<file path="src/rtl/stopwatch_pkg.sv">
// stopwatch_pkg: state encoding and field limits shared by the stopwatch and countdown timer
package stopwatch_pkg;
  typedef enum logic [1:0] {S_IDLE, S_PAUSE, S_RUN, S_DONE} state_e;
  localparam logic [9:0] MAX_MS  = 10'd999;
  localparam logic [5:0] MAX_SEC = 6'd59;
  localparam logic [5:0] MAX_MIN = 6'd59;
endpackage

</file>
<file path="src/rtl/ms_tick_gen.sv">
// ms_tick_gen: one-cycle tick every CLK_PER_MS enabled cycles
module ms_tick_gen #(
  parameter int CLK_PER_MS = 1
) (
  input  logic clk,
  input  logic reset,
  input  logic en,
  input  logic clr,
  output logic tick
);
  localparam int W = CLK_PER_MS > 1 ? $clog2(CLK_PER_MS) : 1;
  localparam logic [W-1:0] TC = W'(CLK_PER_MS - 1);
  logic [W-1:0] cnt_q, cnt_d;
  assign tick = en && cnt_q == TC;
  always_comb cnt_d = clr ? '0 : !en ? cnt_q : tick ? '0 : cnt_q + W'(1);
  always_ff @(posedge clk or negedge reset)
    if (!reset) cnt_q <= '0;
    else cnt_q <= cnt_d;
endmodule

</file>
<file path="src/rtl/digital_countdown_timer.sv">
// digital_countdown_timer: loadable min:sec:ms countdown with start/stop and expiry flags
import stopwatch_pkg::*;
module digital_countdown_timer #(
  parameter int CLK_PER_MS = 1
) (
  input  logic       clk,
  input  logic       reset,
  input  logic       clear,
  input  logic       load,
  input  logic [5:0] load_min,
  input  logic [5:0] load_sec,
  input  logic [9:0] load_ms,
  input  logic       start,
  input  logic       stop,
  output logic [9:0] milisec,
  output logic [5:0] sec,
  output logic [5:0] min,
  output logic       running,
  output logic       expired,
  output logic       done
);
  state_e state_q, state_d;
  logic [9:0] ms_q, ms_d, lms;
  logic [5:0] sec_q, sec_d, min_q, min_d, lsec, lmin;
  logic running_q, expired_q, expired_d, done_q, done_d, tick;
  assign lms  = load_ms > MAX_MS ? MAX_MS : load_ms;
  assign lsec = load_sec > MAX_SEC ? MAX_SEC : load_sec;
  assign lmin = load_min > MAX_MIN ? MAX_MIN : load_min;
  // prescaler restarts on RUN entry and whenever RUN is left
  ms_tick_gen #(.CLK_PER_MS(CLK_PER_MS)) u_tick (
    .clk  (clk),
    .reset(reset),
    .en   (state_q == S_RUN),
    .clr  (state_q != S_RUN || state_d != S_RUN),
    .tick (tick)
  );
  always_comb begin
    state_d   = state_q;
    ms_d      = ms_q;
    sec_d     = sec_q;
    min_d     = min_q;
    expired_d = expired_q;
    done_d    = 1'b0;
    if (clear) begin
      state_d   = S_IDLE;
      ms_d      = '0;
      sec_d     = '0;
      min_d     = '0;
      expired_d = 1'b0;
    end else if (load && state_q != S_RUN) begin
      ms_d      = lms;
      sec_d     = lsec;
      min_d     = lmin;
      expired_d = 1'b0;
      state_d   = (lms != 0 || lsec != 0 || lmin != 0) ? S_PAUSE : S_IDLE;
    end else if (state_q == S_PAUSE) begin
      state_d = (start && !stop) ? S_RUN : S_PAUSE;
    end else if (state_q == S_RUN) begin
      if (stop || !start) state_d = S_PAUSE;
      else if (tick) begin
        // RUN always holds a non-zero value, so the borrow chain cannot underflow
        ms_d  = ms_q != 0 ? ms_q - 10'd1 : MAX_MS;
        sec_d = ms_q != 0 ? sec_q : sec_q != 0 ? sec_q - 6'd1 : MAX_SEC;
        min_d = (ms_q == 0 && sec_q == 0) ? min_q - 6'd1 : min_q;
        if (min_q == 0 && sec_q == 0 && ms_q == 10'd1) begin
          state_d   = S_DONE;
          done_d    = 1'b1;
          expired_d = 1'b1;
        end
      end
    end
  end
  always_ff @(posedge clk or negedge reset)
    if (!reset) begin
      state_q   <= S_IDLE;
      ms_q      <= '0;
      sec_q     <= '0;
      min_q     <= '0;
      running_q <= 1'b0;
      expired_q <= 1'b0;
      done_q    <= 1'b0;
    end else begin
      state_q   <= state_d;
      ms_q      <= ms_d;
      sec_q     <= sec_d;
      min_q     <= min_d;
      running_q <= state_d == S_RUN;
      expired_q <= expired_d;
      done_q    <= done_d;
    end
  assign milisec = ms_q;
  assign sec     = sec_q;
  assign min     = min_q;
  assign running = running_q;
  assign expired = expired_q;
  assign done    = done_q;
endmodule
</file>
<file path="config.mk">
export PLATFORM = asap7
export DESIGN_NAME = digital_countdown_timer
export DESIGN_NICKNAME = d
export VERILOG_FILES = /design/src/rtl/stopwatch_pkg.sv /design/src/rtl/ms_tick_gen.sv /design/src/rtl/digital_countdown_timer.sv
export SDC_FILE = /design/constraint.sdc
export NUM_CORES = 1
export LEC_CHECK = 0
export ABC_AREA = 1
export BUFFER_PORTS_ARGS = -buffer_cell BUFx2_ASAP7_75t_R
export CAP_MARGIN = 25
export CORE_ASPECT_RATIO = 0.7
export CORE_MARGIN = 1.5
export CORE_UTILIZATION = 40
export CORNER = WC
export CTS_CLUSTER_SIZE = 28
export DETAILED_ROUTE_END_ITERATION = 6
export GPL_TIMING_DRIVEN = 0
export PLACE_DENSITY = 0.66
export SLEW_MARGIN = 15
export SYNTH_ARGS = -nofsm -noshare
export SYNTH_HDL_FRONTEND = slang
export SYNTH_SLANG_ARGS = --single-unit
</file>
<file path="constraint.sdc">
# times in ps, capacitances in fF
create_clock -name clk -period 770 [get_ports clk]
set_input_delay 154 -clock clk [delete_from_list [all_inputs] [get_ports clk]]
set_output_delay 154 -clock clk [all_outputs]
set_load 2 [all_outputs]
</file>
# Word level (Yosys, flattened, before mapping)
# Index checks and enable logic that the tools add are counted.
# op_classes
n_lt_le_gt_ge	3
eq_ne	9
n_addsub	4
muxes	51
n_reduce_logical	29
bitwise_logic	1
# op_table
operator	n
two-way mux 6 bit	17
two-way mux 10 bit	8
nonzero test 10 bit	2
two-way mux 1 bit	18
nonzero test 6 bit	3
two-way mux 2 bit	8
AND reduction 5 bit	3
> comparator 6 bit, second input constant	2
zero test 6 bit	2
nonzero test 3 bit	4
subtractor 6 x 1 -> 6 bit, second input constant	2
equality test 10 x 1 -> 1 bit, second input constant	1
> comparator 10 bit, second input constant	1
zero test 10 bit	1
subtractor 10 x 1 -> 10 bit, second input constant	1
!= test 3 bit, second input constant	3
logical AND 1 bit	6
equality test 2 bit, second input constant	2
logical OR 1 bit	4
!= test 2 bit, second input constant	2
AND reduction 4 bit	1
equality test 2 x 1 -> 1 bit, second input constant	1
zero test 1 bit	2
nonzero test 2 bit	1
other kinds (2)	2
# totals
register_bits	28
inputBits	28
out_inout_bits	25
wordCells	105

# Logic depth before layout (Yosys ltp)
# Gate-level depths: netlist of run 1.
# logic_depth
word_depth	13
mapped_depth	8
mapped_depth_nobuf	8

# Hierarchy
# From an unflattened synthesis of run 1, not the netlist that was laid out.
# hier_totals
cells_unflattened	262
area_unflattened_um2	33.665
# modules_own_cells
module	n_inst	cells_each	area_per_inst_um2	seq_area_each_um2
digital_countdown_timer	1	258	32.995	10.235
ms_tick_gen	1	4	0.671	0.379

# Worst setup path before layout of run 1
# No wires, ideal clock.
# synth_timing
kind	input to register
start	input clear
end	register min_q[5] (netlist: min[5])
stages	7
required_time_ps	732.1
n_path_buf	0
arrival_ps	428.6
setup_ps	37.9
slack_ps	303.5
cell_sequence	INVx1 > NAND2x2 > INVx5 > OAI21x1 > NAND2x2 > INVx1 > AOI21x1
# synth_via
elab_chain_cells	2
word_cells_on_any_way	7
classes_between	eq/ne (2); mux (1); reduce/logical (4)
# synth_rtl
element	line_no	text
start: declaration	digital_countdown_timer.sv:8	input logic clear,
!= test 3 bit (no source line) / nonzero test 3 bit (equally long branches)	--	
AND reduction 5 bit (no source line)	--	
end signal: assignment	digital_countdown_timer.sv:86	min_q <= min_d;
end: declaration	digital_countdown_timer.sv:24	logic [5:0] sec_q, sec_d, min_q, min_d, lsec, lmin;
# Parallel ways exist; a longest one is shown, timed or not.
# A chain may end at the register's enable or synchronous reset.

# Final worst setup path of run 1
# layout_timing
start	register state_q[0]
end	register min_q[1] (netlist: min[1])
# layout_via
elab_chain_cells	4
word_cells_on_any_way	13
classes_between	eq/ne (5); mux (2); reduce/logical (6)
# layout_rtl
element	line_no	text
start: declaration	digital_countdown_timer.sv:22	state_e state_q, state_d;
start signal: assignment	digital_countdown_timer.sv:83	state_q <= state_d;
!= test 2 bit / equality test 2 bit (equally long branches)	digital_countdown_timer.sv:50, digital_countdown_timer.sv:33, digital_countdown_timer.sv:58	
logical AND 1 bit (on tied branches)	digital_countdown_timer.sv:50, ms_tick_gen.sv:14	
!= test 3 bit (no source line) (tied with other cells)	--	
AND reduction 5 bit (no source line) / two-way mux 6 bit (equally long branches)	--	
# Parallel ways exist; a longest one is shown, timed or not.

==> qor.txt, run 1 <==
top-area cell type share of the netlist area: 0.300
max-cap viol count: 0
GRT overflow: 0
Core Util, Final: 0.494
Critical Path Start Type: register
final setup vio count: 0
Pre-Repair DR Iteration Count: 5
Post-CTS Hold Buffers: 0
core area: 83.3 um^2
Worst-Skew Late Latency: 80 ps
reg-to-reg slack, setup: 270 ps
hold endpoint: milisec[6]$_DFFE_PN0P_
Crit path required time: 823 ps
Clock power frac: 0.158
RSZ-0062 raised after global routing: false
gp weighted congestion: 0.540
Root Driver: BUFx4
number of fill cells: 485
R2R Path End: min[1]$_DFFE_PN0P_
setup TNS: 0 ps
synth top area cells: DFFASRHQNx1 (30%), NAND2x1 (12%), NOR2x1 (11%)
worst setup path start: state_q[0]$_DFF_PN0_
run status: complete, no violations
DRC errors left: 0
pwr dens: 2590 nW/um^2
Via Count: 2626
yosys warns: 1
Worst Path Buf+Inv: 2
die area: 151 um^2
ANT cells: 0
Final Hold Vio Count: 0
DR WL M4: 76 um
CTS buffer count: 3
die height: 10.7 um
Hold Startpoint: milisec[6]$_DFFE_PN0P_
WL M3: 323 um
Register Area: 10.2 um^2
WS Path Type: reg -> reg
largest net degree at the start of global routing: 28
htree depth: 1
Core Rows: 28
post-route ant nets: 0
critical path endpoint category: register
Worst-Margin Slew: 188 ps
Final #Nets: 390
share of cells above drive strength 1: 0.249
GRT Total Usage: 0.0618
Achievable Freq: 2.00 GHz
sw power: 50.0 uW
delay of the slowest critical-path stage: 119 ps
max-slew violation count: 0
Longest Clk Path Bufs: 2
CTS tree: done
combinational group share of total power: 0.538
post-DR vias/cell: 6.30
Chip Width: 14.0 um
Switching Fraction: 0.471
Initial Util: 0.410
Total Power: 106 uW
Seq/Total Area, Yosys: 0.300
leakage power: 0.378 uW
sequential fraction of design power: 0.305
worst-path maximum fanout: 10
first-pass GRT wire length: 1190 um
area of the multi-input gates: 21.4 um^2
worst vdd ir: 0.984 mV
Final WS setup: 270 ps
R2R cell count: 8
register bit count reported by yosys: 27
Tmin final: 500 ps
Synth Cell Area: 34.2 um^2
post-synthesis cell type count: 25
final WL: 749 um
largest area contributor in the netlist: DFFASRHQNx1
crit share post-route: 0.650
hold depth: 1
WL per Instance: 1.80 um
slowest CP cell: DFFASRHQNx1
P_int: 55.9 uW
DRT M2 WL: 317 um
CTS clk-pin slew, worst paths: 45 ps
Place WS: 216 ps
relative slew slack: 0.414
Post-DP HPWL: 621 um
Worst Hold Class: reg -> reg
initial DRC count: 37
vias in the first global route: 2392
Mapped Cells: 279
Clock Sinks: 27
Post-CTS Resized: 0
Crit path max-delay family: simple AND/OR/NAND/NOR gates
number of port buffers: 52
synth-to-layout area growth: 20.3%
Setup Buffers After CTS: 0
arrival time at the worst endpoint: 553 ps
Clock Skew: 5.33 ps
CP Cell Sequence: INVx2, OAI21x1, NAND2x2, INVx5, OAI21x1, NAND2x2, NAND2x1, NAND2x1
syn_area_per_cell: 0.122 um^2
IO Pins: 53
RR Startpoint: state_q[0]$_DFF_PN0_
-- stage by stage --
step	instances	instance area (um^2)	hold WS [ps]
final	417	41.1	90.5
after detailed placement	413	40.7	91.1
after global placement	413	40.7	90.9
after CTS	417	41.1	91.4
after global routing	417	41.1	96.3
after floorplan	305	35.3	86.3
-- worst reg2reg max path: stages, from the launching register on --
cell and delay, ps:
DFFASRHQNx1 119, INVx2 26, OAI21x1 53, NAND2x2 69, INVx5 36, OAI21x1 60
NAND2x2 64, NAND2x1 25, NAND2x1 21
-- synthesized netlist by cell type --
| library cell | number |
|---|---|
| NOR2x2 | 1 |
| OR3x1 | 1 |
| AND2x2 | 9 |
| AND3x1 | 3 |
| INVx2 | 4 |
| AOI22x1 | 3 |
| NOR3x1 | 7 |
| NOR2x1 | 44 |
| AO22x1 | 1 |
| NAND2x2 | 2 |
| AO21x1 | 12 |
| OA21x2 | 7 |
| INVx1 | 41 |
| TIEHIx1 | 1 |
| NAND3x1 | 10 |
| DFFASRHQNx1 | 27 |
| OAI22x1 | 13 |
| NAND2x1 | 47 |
| INVx5 | 1 |
| OR2x2 | 2 |
| OAI21x1 | 21 |
| XOR2x2 | 4 |
| BUFx6f | 1 |
| BUFx2 | 3 |
| AOI21x1 | 14 |
-- power groups by stage --
stage	logic, uW	registers, uW	clock network, uW
final	57.1	32.4	16.7
after global routing	60.5	32.7	17.8
after CTS	57.6	32.4	17.0
after detailed placement	57.5	33.1	0
after global placement	57.0	33.0	0
after floorplan	45.0	32.5	0
-- how the worst max path moves through the flow --
stage | slack, ps | endpoint | depth (start not counted)
floorplan | 303 | min[5]$_DFFE_PN0P_ | 7
global placement | 217 | min[5]$_DFFE_PN0P_ | 8
detailed placement | 216 | min[5]$_DFFE_PN0P_ | 8
CTS | 272 | min[5]$_DFFE_PN0P_ | 8
global route | 248 | min[0]$_DFFE_PN0P_ | 8
finish | 270 | min[1]$_DFFE_PN0P_ | 8
-- sequential cells by signal, summed over array words and instances (netlist names) --
register,flops
min,6
milisec,10
sec,6
state_q,2
done,1
expired,1
running,1
-- cell type report --
| class | instances | share of cell area |
|---|---|---|
| Buffer | 4 | 0.00887 |
| Clock buffer | 4 | 0.00922 |
| Inverter | 46 | 0.0518 |
| Multi-Input combinational cell | 201 | 0.520 |
| Sequential cell | 27 | 0.249 |
| Tap cell | 56 | 0.0397 |
| Tie cell | 27 | 0.0287 |
| Timing Repair Buffer | 52 | 0.0922 |
-- cell families (layout without fill, tap and decap cells) --
| group | after synthesis | in the layout | share of synthesized area |
|---|---|---|---|
| simple gates | 126 | 126 | 0.364 |
| flops | 27 | 27 | 0.300 |
| buf+inv | 50 | 106 | 0.0730 |
| xor+xnor | 4 | 4 | 0.0188 |
| compound gates | 71 | 71 | 0.243 |
| other cells | 1 | 27 | 0.00128 |
-- cell usage in the layout (no fill, tap or decap), drive strengths merged, types with 4 or more instances in the layout --
cell,instances
AND2,9
AO21,12
AOI21,14
BUF,60
DFFASRHQN,27
INV,46
NAND2,49
NAND3,10
NOR2,45
NOR3,7
OA21,7
OAI21,21
OAI22,13
TIEHI,27
XOR2,4
-- per-layer routing --
layer / share of wire / global-route usage
M3: 0.43 / 0.111
M6: 0 / 0
M2: 0.42 / 0.155
M7: 0 / 0
M4: 0.10 / 0.0205
M5: 0.041 / 0.0159
(Power assumes the default switching activity.)
==> inputs of run 2 (changes only) <==
--- a/config.mk
+++ b/config.mk
@@ -15,7 +15,7 @@
 export CTS_CLUSTER_SIZE = 28
 export DETAILED_ROUTE_END_ITERATION = 6
 export GPL_TIMING_DRIVEN = 0
-export PLACE_DENSITY = 0.66
+export PLACE_DENSITY = 0.69
 export SLEW_MARGIN = 15
 export SYNTH_ARGS = -nofsm -noshare
 export SYNTH_HDL_FRONTEND = slang
==> constraint.sdc (replaced) <==
# times in ps, capacitances in fF
create_clock -name clk -period 450 [get_ports clk]
set_input_delay 90 -clock clk [delete_from_list [all_inputs] [get_ports clk]]
set_output_delay 90 -clock clk [all_outputs]
set_load 2 [all_outputs]
==> run 2 against run 1 <==
Count of clock-buffer cells in the layout did not move. Sequential share of layout area fell by 0.56 points. Clock skew fell by 0.066 ps. Critical path depth fell by 1. Sequential power rose by 68%. Cell count rose by 2.6%. Global-route usage barely moved. Sequential cell count did not move. Non-clock buffer count rose by 11. First-iteration DRC count fell by 27%. Via count rose by 0.15%. Critical path type unchanged. Highest routed layer unchanged.
==> qor.txt, run 2 (same netlist as run 1, synthesis figures left out) <==
run status: complete, no violations
Crit path required time: 500 ps
WHS: 36.8 ps
Achievable Freq: 2.31 GHz
final WL: 748 um
Register Area: 10.2 um^2
Critical Path Start Type: register
R2R Path End: sec[4]$_DFFE_PN0P_
post-DR vias/cell: 6.14
design area: 42.0 um^2
delay of the slowest critical-path stage: 107 ps
commonest non-fill, non-tap cell in the layout: BUFx2
leakage power: 0.394 uW
Final #Nets: 401
htree depth: 1
Post-DP HPWL: 616 um
Worst Hold Class: in -> async
GRT overflow: 0
Chip Width: 14.0 um
vias in the first global route: 2494
ANT cells: 0
Core Util, Final: 0.505
gp weighted congestion: 0.541
DR WL M4: 71 um
Root Driver: BUFx4
Final Hold Vio Count: 0
initial DRC count: 27
Tmin final: 433 ps
max-slew violation count: 0
DRT M2 WL: 322 um
Initial Util: 0.410
WL M3: 321 um
CP Cell Sequence: NAND2x1, NOR2x1, NAND2x1, NOR2x1, AOI21x1, NAND2x1, OAI21x1
number of fill cells: 469
Pre-Repair DR Iteration Count: 4
CTS clk-pin slew, worst paths: 45 ps
dpl cells: 413
die area: 151 um^2
first-pass GRT wire length: 1200 um
Worst-Skew Late Latency: 80 ps
CTS tree: done
CTS buffer count: 3
max-cap viol count: 0
Longest Clk Path Bufs: 2
DRC errors left: 0
Clock Skew: 5.26 ps
final setup vio count: 0
worst vdd ir: 1.81 mV
reg-to-reg slack, setup: 17 ps
Worst-Margin Slew: 187 ps
critical path endpoint category: register
number of port buffers: 52
pwr dens: 4490 nW/um^2
synth-to-layout area growth: 23.1%
die height: 10.7 um
share of cells above drive strength 1: 0.272
Via Count: 2630
Core Rows: 28
largest net degree at the start of global routing: 28
relative slew slack: 0.415
RR Startpoint: milisec[1]$_DFFE_PN0P_
WL per Instance: 1.75 um
top routing layer used: M5
Top cell by count, worst path: NAND2x1
WS Path Type: reg -> reg
Cell Area, Placed: 40.7 um^2
core area: 83.3 um^2
GRT Total Usage: 0.0615
Crit path max-delay family: simple AND/OR/NAND/NOR gates
crit share post-route: 0.962
slowest CP cell: DFFASRHQNx1
worst-path maximum fanout: 5
IO Pins: 53
area of the multi-input gates: 21.4 um^2
R2R cell count: 7
Worst Path Buf+Inv: 0
Final Non-Filler Cells: 428
post-route ant nets: 0
max reg flops: 10
commonest cells after routing, fill and taps aside: BUFx2 (65), NAND2x1 (47), NOR2x1 (44)
arrival time at the worst endpoint: 482 ps
RSZ-0062 raised after global routing: false
Clock Sinks: 27
## run 2: repair_timing
action / CTS / global route
hold endpoints to repair: 0 / 0
pin swaps: 3 / 1
setup endpoints to repair: 11 / 3
resized for setup: 0 / 1
hold buffers: 0 / 0
setup buffers: 9 / 2
## run 2: worst max-delay path by stage
stage,startpoint,to,slack (ps),cells past startpoint
finish,milisec[1]$_DFFE_PN0P_,sec[4]$_DFFE_PN0P_,17,7
global route,milisec[1]$_DFFE_PN0P_,sec[4]$_DFFE_PN0P_,2,7
CTS,state_q[0]$_DFF_PN0_,min[0]$_DFFE_PN0P_,13,8
detailed placement,state_q[1]$_DFF_PN0_,min[5]$_DFFE_PN0P_,-48,7
global placement,state_q[1]$_DFF_PN0_,min[5]$_DFFE_PN0P_,-44,7
floorplan,state_q[1]$_DFF_PN0_,min[5]$_DFFE_PN0P_,3,7
## run 2: through the flow
stage	TNS [ps]	total power [uW]	worst slack, ps
after floorplan	0	132	3.25
after global placement	-242	153	-44.3
after detailed placement	-264	154	-48.1
after CTS	0	190	13.0
after global routing	0	197	1.70
final	0	189	17.2
## run 2: power by group
group	leakage (uW)	switching [uW]	total (uW)	internal, uW
Combinational	0.330	61.6	100	38.5
Clock	0.00919	17.4	34.2	16.8
Sequential	0.0550	6.73	54.3	47.5
## run 2: metal layers
layer / GRT usage / vias to the layer above
M7: 0 / -
M6: 0 / 0
M5: 0.0159 / 0
M4: 0.0186 / 30
M3: 0.112 / 140
M2: 0.153 / 1407
M1: - / 1053
## run 2: layout make-up
type,instances,area share
multi-input cells,201,0.509
flip-flops and latches,27,0.243
repair buffers,63,0.109
inverters,46,0.0506
well taps,56,0.0388
tie cells,27,0.0281
clock buffers,4,0.0121
plain buffers,4,0.00902
==> inputs of run 3 (changes only) <==
--- a/config.mk
+++ b/config.mk
@@ -15,7 +15,6 @@
 export CTS_CLUSTER_SIZE = 28
 export DETAILED_ROUTE_END_ITERATION = 6
 export GPL_TIMING_DRIVEN = 0
-export PLACE_DENSITY = 0.69
 export SLEW_MARGIN = 15
 export SYNTH_ARGS = -nofsm -noshare
 export SYNTH_HDL_FRONTEND = slang
==> run 3 against run 2 <==
Cell count grew 0.47%. Worst setup slack lost 8.8 ps. Sequential cell count is the same. Clock skew grew 2.5 ps. Count of clock-buffer cells in the layout is the same. Largest cell class unchanged. Critical path depth is the same. Power grew 0.85%.
==> qor.txt, run 3 (same netlist as run 1, synthesis figures left out) <==
run status: complete, no violations
GRT Total Usage: 0.0650
post-DR vias/cell: 6.21
CTS tree: done
relative slew slack: 0.402
Clock Sinks: 27
crit share post-route: 0.981
htree depth: 1
delay of the slowest critical-path stage: 123 ps
initial DRC count: 29
WS Path Type: reg -> reg
gp weighted congestion: 0.525
pwr dens: 4510 nW/um^2
max-slew violation count: 0
Final Hold Vio Count: 0
Via Count: 2671
Final #Nets: 403
Root Driver: BUFx4
largest net degree at the start of global routing: 28
design area: 42.3 um^2
Post-DP HPWL: 629 um
Crit path max-delay family: flip-flops
Achievable Freq: 2.26 GHz
arrival time at the worst endpoint: 489 ps
final WL: 780 um
setup TNS: 0 ps
RR Startpoint: state_q[1]$_DFF_PN0_
Crit path required time: 497 ps
reg-to-reg slack, setup: 8 ps
first-pass GRT wire length: 1250 um
RSZ-0062 raised after global routing: false
Top cell by count, worst path: NAND2x1
Tmin final: 442 ps
final setup vio count: 0
R2R Path End: sec[0]$_DFFE_PN0P_
Critical Path Start Type: register
Pre-Repair DR Iteration Count: 3
vias in the first global route: 2430
IO Pins: 53
Clock Skew: 7.71 ps
slowest CP cell: DFFASRHQNx1
die area: 151 um^2
share of cells above drive strength 1: 0.278
critical path endpoint category: register
Worst Path Buf+Inv: 2
max-cap viol count: 0
Chip Width: 14.0 um
worst-path maximum fanout: 8
R2R cell count: 7
DRC errors left: 0
leakage power: 0.397 uW
worst vdd ir: 1.43 mV
Worst-Margin Slew: 191 ps
Cell Area, Placed: 40.7 um^2
Worst-Skew Late Latency: 82 ps
max reg flops: 10
commonest cells after routing, fill and taps aside: BUFx2 (67), NAND2x1 (47), NOR2x1 (43)
GRT overflow: 0
core area: 83.3 um^2
synth-to-layout area growth: 23.7%
Longest Clk Path Bufs: 2
commonest non-fill, non-tap cell in the layout: BUFx2
Worst Hold Class: in -> async
Initial Util: 0.410
WL per Instance: 1.81 um
CTS clk-pin slew, worst paths: 49 ps
number of port buffers: 52
Core Rows: 28
CP Cell Sequence: INVx1, NAND2x1, NOR2x1, OAI21x1, INVx2, NAND2x1, OAI22x1
Post-CTS Hold Buffers: 0
ANT cells: 0
post-route ant nets: 0
CTS buffer count: 3
die height: 10.7 um
## run 3: worst max path at each step
stage                                     from            endpoint  slack [ps]  depth (start not counted)
after floorplan           state_q[1]$_DFF_PN0_  min[5]$_DFFE_PN0P_           3                          7
after global placement    state_q[1]$_DFF_PN0_  min[5]$_DFFE_PN0P_         -44                          7
after detailed placement  state_q[1]$_DFF_PN0_  min[5]$_DFFE_PN0P_         -46                          7
after CTS                 state_q[1]$_DFF_PN0_  min[0]$_DFFE_PN0P_          -1                          7
after global routing      state_q[1]$_DFF_PN0_  sec[0]$_DFFE_PN0P_           1                          7
final                     state_q[1]$_DFF_PN0_  sec[0]$_DFFE_PN0P_           8                          7
## run 3: timing repair
| item | 4_1_cts | 5_1_grt |
|---|---|---|
| endpoints found under the setup margin | 11 | 12 |
| setup buffers | 7 | 6 |
| pin swaps | 4 | 3 |
| gates resized for setup | 1 | 1 |
## run 3: cell type report
cell class / count / area (um^2)
plain buffers: 4 / 0.379
clock buffers: 4 / 0.510
fillers: 483 / 41.0
inverters: 46 / 2.13
multi-input cells: 201 / 21.4
flip-flops and latches: 27 / 10.2
well taps: 56 / 1.63
tie cells: 27 / 1.18
repair buffers: 65 / 4.74
## run 3: routing by layer
layer	vias to the layer above	wire length (um)	track usage
M1	1057	-	-
M6	0	0	0
M5	0	30	0.0145
M3	117	322	0.111
M7	-	0	0
M2	1465	365	0.169
M4	32	62	0.0234
## run 3: through the flow
stage | util | total power (uW) | hold slack [ps] | instances | setup WS (ps)
after floorplan | - | 132 | 61.8 | 305 | 3.25
after global placement | 0.489 | 154 | 91.1 | 413 | -44.0
after detailed placement | 0.489 | 155 | 91.9 | 413 | -46.0
after CTS | 0.501 | 190 | 38.4 | 424 | -1.25
after global routing | 0.507 | 199 | 40.5 | 430 | 1.48
final | 0.507 | 191 | 35.8 | 430 | 8.35
## run 3: power by group
group / switching, uW / leakage [uW] / internal (uW)
logic: 62.4 / 0.333 / 38.7
registers: 6.73 / 0.0550 / 47.5
clock network: 18.0 / 0.00919 / 16.8
total: 87.1 / 0.397 / 103
